File: config.mk
export PLATFORM = asap7
export DESIGN_NAME = decompress
export DESIGN_NICKNAME = d
export VERILOG_FILES = /design/src/rtl/decompress.sv
export SDC_FILE = /design/constraint.sdc
export NUM_CORES = 2
export LEC_CHECK = 0
export ABC_AREA = 1
export BUFFER_PORTS_ARGS = -buffer_cell BUFx2_ASAP7_75t_R
export CELL_PAD_IN_SITES_DETAIL_PLACEMENT = 1
export CELL_PAD_IN_SITES_GLOBAL_PLACEMENT = 2
export CORE_MARGIN = 1
export CORE_UTILIZATION = 35
export CORNER = BC
export DETAILED_ROUTE_END_ITERATION = 12
export GPL_TIMING_DRIVEN = 0
export PLACE_DENSITY = 0.77
export RECOVER_POWER = 50
export SYNTH_ARGS = -nofsm -noshare
export SYNTH_HDL_FRONTEND = slang
export SYNTH_SLANG_ARGS = --single-unit
File: constraint.sdc
# times in ps, capacitances in fF
create_clock -name clk_i -period 860 [get_ports clk_i]
set_input_delay 43 -clock clk_i [delete_from_list [all_inputs] [get_ports clk_i]]
set_output_delay 43 -clock clk_i [all_outputs]
set_load 5 [all_outputs]
File: src/rtl/decompress.sv
// Line decompressor: latches one packed line and replays it as NPIX reconstructed RGBA pixels.
// Optional macro DECOMP_STATS_EN adds saturating line/error counters on stat_lines_o/stat_errs_o.
module decompress #(
    parameter int NPIX  = 32,
    parameter int CH_W  = 8,
    parameter int PIX_W = 32
) (
    input  logic                  clk_i,
    input  logic                  rst_i,
    input  logic                  in_valid_i,
    output logic                  in_ready_o,
    input  logic [1:0]            in_flag_i,
    input  logic [4*CH_W-1:0]     in_min_i,
    input  logic [11:0]           in_bits_i,
    input  logic [3:0]            in_skip_i,
    input  logic [NPIX*PIX_W-1:0] in_pix_i,
    output logic                  out_valid_o,
    input  logic                  out_ready_i,
    output logic [PIX_W-1:0]      out_pixel_o,
    output logic [4:0]            out_idx_o,
    output logic                  out_last_o,
`ifdef DECOMP_STATS_EN
    output logic [15:0]           stat_lines_o,
    output logic [15:0]           stat_errs_o,
`endif
    output logic                  out_err_o
);
    localparam int IDX_W = $clog2(NPIX);

    typedef enum logic [0:0] {
        S_IDLE   = 1'b0,
        S_DECODE = 1'b1
    } state_t;

    // Channels a,b,g,r are packed LSB-first; bits past the word end read as zero.
    function automatic logic [PIX_W-1:0] decode_word(input logic [1:0]        flag,
                                                     input logic [4*CH_W-1:0] mn,
                                                     input logic [11:0]       bits,
                                                     input logic [3:0]        skip,
                                                     input logic [PIX_W-1:0]  word);
        logic [PIX_W+CH_W-1:0] ext;
        logic [6:0]            off;
        logic [3:0]            w;
        logic [CH_W-1:0]       res;
        logic [PIX_W-1:0]      px;
        px  = '0;
        off = 7'd0;
        case (flag)
            2'b00: px = word;
            2'b01: begin
                for (int c = 0; c < 4; c++) begin
                    if (!skip[c]) begin
                        w   = {1'b0, bits[c*3 +: 3]} + 4'd1;
                        ext = {{CH_W{1'b0}}, word} >> off;
                        res = ext[CH_W-1:0] & ({CH_W{1'b1}} >> (4'd8 - w));
                        off = off + {3'b000, w};
                    end else begin
                        res = '0;
                    end
                    px[c*CH_W +: CH_W] = mn[c*CH_W +: CH_W] + res;
                end
            end
            default: px = '0;
        endcase
        return px;
    endfunction

    function automatic logic line_error(input logic [1:0]  flag,
                                        input logic [11:0] bits,
                                        input logic [3:0]  skip);
        logic [6:0] tot;
        tot = 7'd0;
        for (int c = 0; c < 4; c++) begin
            if (!skip[c]) begin
                tot = tot + {4'b0000, bits[c*3 +: 3]} + 7'd1;
            end else begin
                tot = tot;
            end
        end
        return flag[1] | ((flag == 2'b01) && (tot > 7'(PIX_W)));
    endfunction

    state_t                state_q, state_d;
    logic [IDX_W-1:0]      idx_q, idx_d;
    logic [PIX_W-1:0]      pixel_q, pixel_d;
    logic                  last_q, last_d;
    logic                  err_q, err_d;
    logic [1:0]            flag_q;
    logic [4*CH_W-1:0]     min_q;
    logic [11:0]           bits_q;
    logic [3:0]            skip_q;
    logic [NPIX*PIX_W-1:0] pix_q;

    logic             out_valid_s, out_hs_s, last_hs_s, accept_s;
    logic [IDX_W-1:0] nidx_s;
    logic [PIX_W-1:0] dec_s;

    assign out_valid_s = (state_q == S_DECODE);
    assign out_hs_s    = out_valid_s && out_ready_i;
    assign last_hs_s   = out_hs_s && last_q;
    assign in_ready_o  = (state_q == S_IDLE) || last_hs_s;
    assign accept_s    = in_valid_i && in_ready_o;
    assign nidx_s      = idx_q + {{(IDX_W-1){1'b0}}, 1'b1};

    // Single decoder fed either by the incoming line (beat 0) or the stored line (later beats).
    always_comb begin
        if (accept_s) begin
            dec_s = decode_word(in_flag_i, in_min_i, in_bits_i, in_skip_i, in_pix_i[PIX_W-1:0]);
        end else begin
            dec_s = decode_word(flag_q, min_q, bits_q, skip_q, pix_q[nidx_s*PIX_W +: PIX_W]);
        end
    end

    // Next-state and output-register update; a new line may replace the final beat's handshake.
    always_comb begin
        state_d = state_q;
        idx_d   = idx_q;
        pixel_d = pixel_q;
        last_d  = last_q;
        err_d   = err_q;
        if (accept_s) begin
            state_d = S_DECODE;
            idx_d   = '0;
            pixel_d = dec_s;
            last_d  = (NPIX == 1);
            err_d   = line_error(in_flag_i, in_bits_i, in_skip_i);
        end else if (last_hs_s) begin
            state_d = S_IDLE;
            last_d  = 1'b0;
        end else if (out_hs_s) begin
            idx_d   = nidx_s;
            pixel_d = dec_s;
            last_d  = (nidx_s == IDX_W'(NPIX-1));
        end else begin
            state_d = state_q;
        end
    end

    // Control and output registers.
    always_ff @(posedge clk_i) begin
        if (rst_i) begin
            state_q <= S_IDLE;
            idx_q   <= '0;
            pixel_q <= '0;
            last_q  <= 1'b0;
            err_q   <= 1'b0;
        end else begin
            state_q <= state_d;
            idx_q   <= idx_d;
            pixel_q <= pixel_d;
            last_q  <= last_d;
            err_q   <= err_d;
        end
    end

    // Line buffer; contents only matter after an accept, so it carries no reset.
    always_ff @(posedge clk_i) begin
        if (accept_s) begin
            flag_q <= in_flag_i;
            min_q  <= in_min_i;
            bits_q <= in_bits_i;
            skip_q <= in_skip_i;
            pix_q  <= in_pix_i;
        end else begin
            pix_q  <= pix_q;
        end
    end

    assign out_valid_o = out_valid_s;
    assign out_pixel_o = pixel_q;
    assign out_idx_o   = 5'(idx_q);
    assign out_last_o  = last_q;
    assign out_err_o   = err_q;

`ifdef DECOMP_STATS_EN
    logic [15:0] stat_lines_q, stat_errs_q;

    // Saturating counters of completed lines and completed lines flagged in error.
    always_ff @(posedge clk_i) begin
        if (rst_i) begin
            stat_lines_q <= 16'h0000;
            stat_errs_q  <= 16'h0000;
        end else if (last_hs_s) begin
            if (stat_lines_q != 16'hFFFF) begin
                stat_lines_q <= stat_lines_q + 16'd1;
            end else begin
                stat_lines_q <= stat_lines_q;
            end
            if (err_q && (stat_errs_q != 16'hFFFF)) begin
                stat_errs_q <= stat_errs_q + 16'd1;
            end else begin
                stat_errs_q <= stat_errs_q;
            end
        end else begin
            stat_lines_q <= stat_lines_q;
        end
    end

    assign stat_lines_o = stat_lines_q;
    assign stat_errs_o  = stat_errs_q;
`endif

endmodule
==> flow_metrics.py <==
metrics = {
    "sta": {
        "fmax_ghz": 1.20,
        "finalHoldViolCount": 1,
        "slew_headroom": 0.583,
        "setup_tns_ps": 0,
        "rsz0062_at_grt": "no",
        "final-setup-viol-count": 0,
        "period_share": 0.972,
        "clock_skew_ps": 18.9,
        "post-route-worst-setup-slack_ps": 24.1,
        "slew_violations": 0,
        "tightest_slew_ps": 133,
        "holdWs_ps": -0.887,
        "fin_crit_ps": 836,
    },
    "power_and_ir_drop": {
        "power.share.clock": 0.255,
        "p_per_area_nw_per_um2": 5980,
        "power.switching_w": 0.00318,
        "leakage_nw": 802,
        "intPower_w": 0.00499,
        "peakVddDrop_uv": 2860,
        "p_seq_frac": 0.320,
        "pwr-share-comb": 0.425,
        "p_sw_frac": 0.390,
    },
    "placed_design": {
        "place_inst": 10200,
        "place.gp.congestion": 0.732,
        "place_hpwl_um": 47700,
        "io_buffers": 1107,
        "post_dp_cell_area_sq_um": 1110,
        "place_ws_ps": 16.1,
    },
    "cts": {
        "cts_setup_buffers": 0,
        "clk_pin_slew_ps": 15,
        "clock_latency_ps": 95,
        "h-tree-depth": 3,
        "cts_sinks": 1114,
        "cts-root-buf": "BUFx16f",
        "clockBufferDepth": 3,
        "cts_buffers": 66,
        "cts_tree": "done",
    },
    "cells_and_area": {
        "final_cell_area_sq_um": 1370,
        "final_core_util": 0.473,
        "area_growth_pct": 34.8,
        "layout-drive-gt1-share": 0.409,
        "diodes": 0,
        "fin_nets": 13800,
        "fin_cells": 13300,
    },
    "critical_path": {
        "start_kind": "flip-flop",
        "critPathTopFamily": "buffers and inverters",
        "crit_slowest_cell": "DFFHQNx1",
        "path_max_fanout": 10,
        "cp_slowest_stage_delay_ps": 52,
        "cp.buffers_inverters": 11,
        "arrival_ps": 908,
        "required_ps": 932,
        "crit_type": "reg2reg",
        "reg2reg_slack_ps": 24,
        "endpoint_kind": "flip-flop",
        "crit_path_frequent_cell": "FAx1",
    },
    "drt": {
        "drc": 0,
        "final_antenna_net_count": 0,
        "dr.first_iter.drc_count": 2179,
        "dr.pass1.iters": 8,
        "wl_um": 64800,
        "via_per_inst": 8.73,
        "wl_per_cell_um": 4.87,
        "num_vias": 116000,
    },
    "floorplan": {
        "die-area_sq_um": 3120,
        "boundaryPins": 1119,
        "initial_core_util": 0.351,
        "rows": 199,
        "core_sq_um": 2890,
        "die_y_um": 55.8,
        "die_x_um": 55.8,
    },
    "global_routing": {
        "track_usage": 0.230,
        "overflow": 0,
        "grt_max_degree": 26,
        "grt_first_pass_wirelength_um": 79200,
        "first_global_vias": 95000,
    },
    "synth": {
        "synth_cells": 8526,
        "syn_nets": 9643,
        "ys_seq_area_frac": 0.320,
        "synth.avg_cell_area_sq_um": 0.119,
        "ys_top_cells_by_area": "DFFHQNx1, NOR2x1, AO21x1, OAI21x1, AOI21x1",
        "yosysWarnings": 1,
        "ys_seq_elements": 1114,
        "synth.distinct_cells": 41,
        "synth_top_cell_area_share": 0.320,
        "syn-cell-area_sq_um": 1010,
        "synth_common_cells": "NOR2x1, AO21x1, DFFHQNx1",
        "synth_most_common_cell": "NOR2x1",
        "synth_top_area_cell": "DFFHQNx1",
        "ys.flop_type": "DFFHQNx1",
        "ys_async_sr_fraction": 0,
    },
    "status": {
        "violations": "hold timing",
        "status": "complete, but fails checks",
    },
    "hold_path": {
        "hold_path_class": "in2reg",
    },
    "flow_run": {
        "max_cap_viol_count": 0,
    },
}
[tightest hold or removal path, stage by stage]
cell and delay (ps):
BUFx2 11, BUFx2 12, AND3x1 14, AO21x1 14
[power groups by stage]
| stage | clock network [W] | registers, W | logic [W] |
|---|---|---|---|
| floorplan | 0 | 0.00260 | 0.00228 |
| global placement | 0 | 0.00265 | 0.00290 |
| detailed placement | 0 | 0.00266 | 0.00292 |
| CTS | 0.00204 | 0.00260 | 0.00325 |
| global route | 0.00211 | 0.00262 | 0.00352 |
| finish | 0.00209 | 0.00262 | 0.00347 |
[worst paths after layout]
| kind | from | end | cells past startpoint |
|---|---|---|---|
| worst max-delay path | bits_q[0] | out_pixel_o[29] | 32 |
| worst min-delay path | in_pix_i[424] | pix_q[424] | 4 |
| worst max register to register | bits_q[0] | out_pixel_o[29] | 32 |
| worst min register to register | pix_q[290] | pix_q[290] | 2 |
[flip-flops by register name, summed over array words and instances (netlist names)]
register,cells
out_valid_o,1
out_last_o,1
out_err_o,1
skip_q,4
min_q,32
pix_q,1024
out_idx_o,5
bits_q,12
out_pixel_o,32
flag_q,2
[metrics by stage]
| step | total power [W] | hold WS (ps) |
|---|---|---|
| 2_1_floorplan | 0.00488 | 43.1 |
| 3_3_place_gp | 0.00556 | 44.4 |
| 3_5_place_dp | 0.00558 | 44.4 |
| 4_1_cts | 0.00789 | -36.5 |
| 5_1_grt | 0.00824 | -2.59 |
| 6_report | 0.00817 | -0.887 |
[logic make-up after synthesis]
family,after synthesis,synth area share
AOI/OAI and AO/OA,3370,0.357
and+or+nand+nor,2556,0.225
buffers and inverters,1401,0.0821
adders and majority gates,44,0.00850
DFF,1114,0.320
xor gates and xnor gates,41,0.00649
[cells in the final DEF, fill, tap and decap left out, types with 104 or more instances in the layout]
master / synthesis / final
AOI21x1: 624 / 624
NAND2x1: 335 / 335
OA21x2: 126 / 126
INVx1: 711 / 711
OAI22x1: 104 / 104
BUFx2: 577 / 4637
DFFHQNx1: 1114 / 1114
OAI21x1: 787 / 787
AND3x1: 457 / 457
AO21x1: 1392 / 1392
NOR2x1: 1582 / 1582
AOI22x1: 208 / 208
[layer usage]
layer | track usage | up-vias | wire, um
M4 | 0.126 | 2773 | 10800
M1 | - | 36800 | -
M5 | 0.109 | 128 | 5350
M7 | 0.00133 | - | 80
M2 | 0.435 | 63600 | 18300
M3 | 0.461 | 12800 | 30200
M6 | 0 | 28 | 99
[area by class of cell]
cell class	instances	area [sq um]
plain buffers	680	51.5
multi-input cells	6011	606
well taps	599	17.5
repair buffers	4056	296
inverters	721	31.7
flip-flops and latches	1114	325
clock buffers	97	34.7
clock inverters	21	4.59
fillers	20900	1520
[what timing repair did]
item	CTS	global route
hold buffers	2071	878
setup endpoints to repair	0	5
hold endpoints to repair	1100	529
resized for setup	0	2
(Power assumes the default switching activity.)
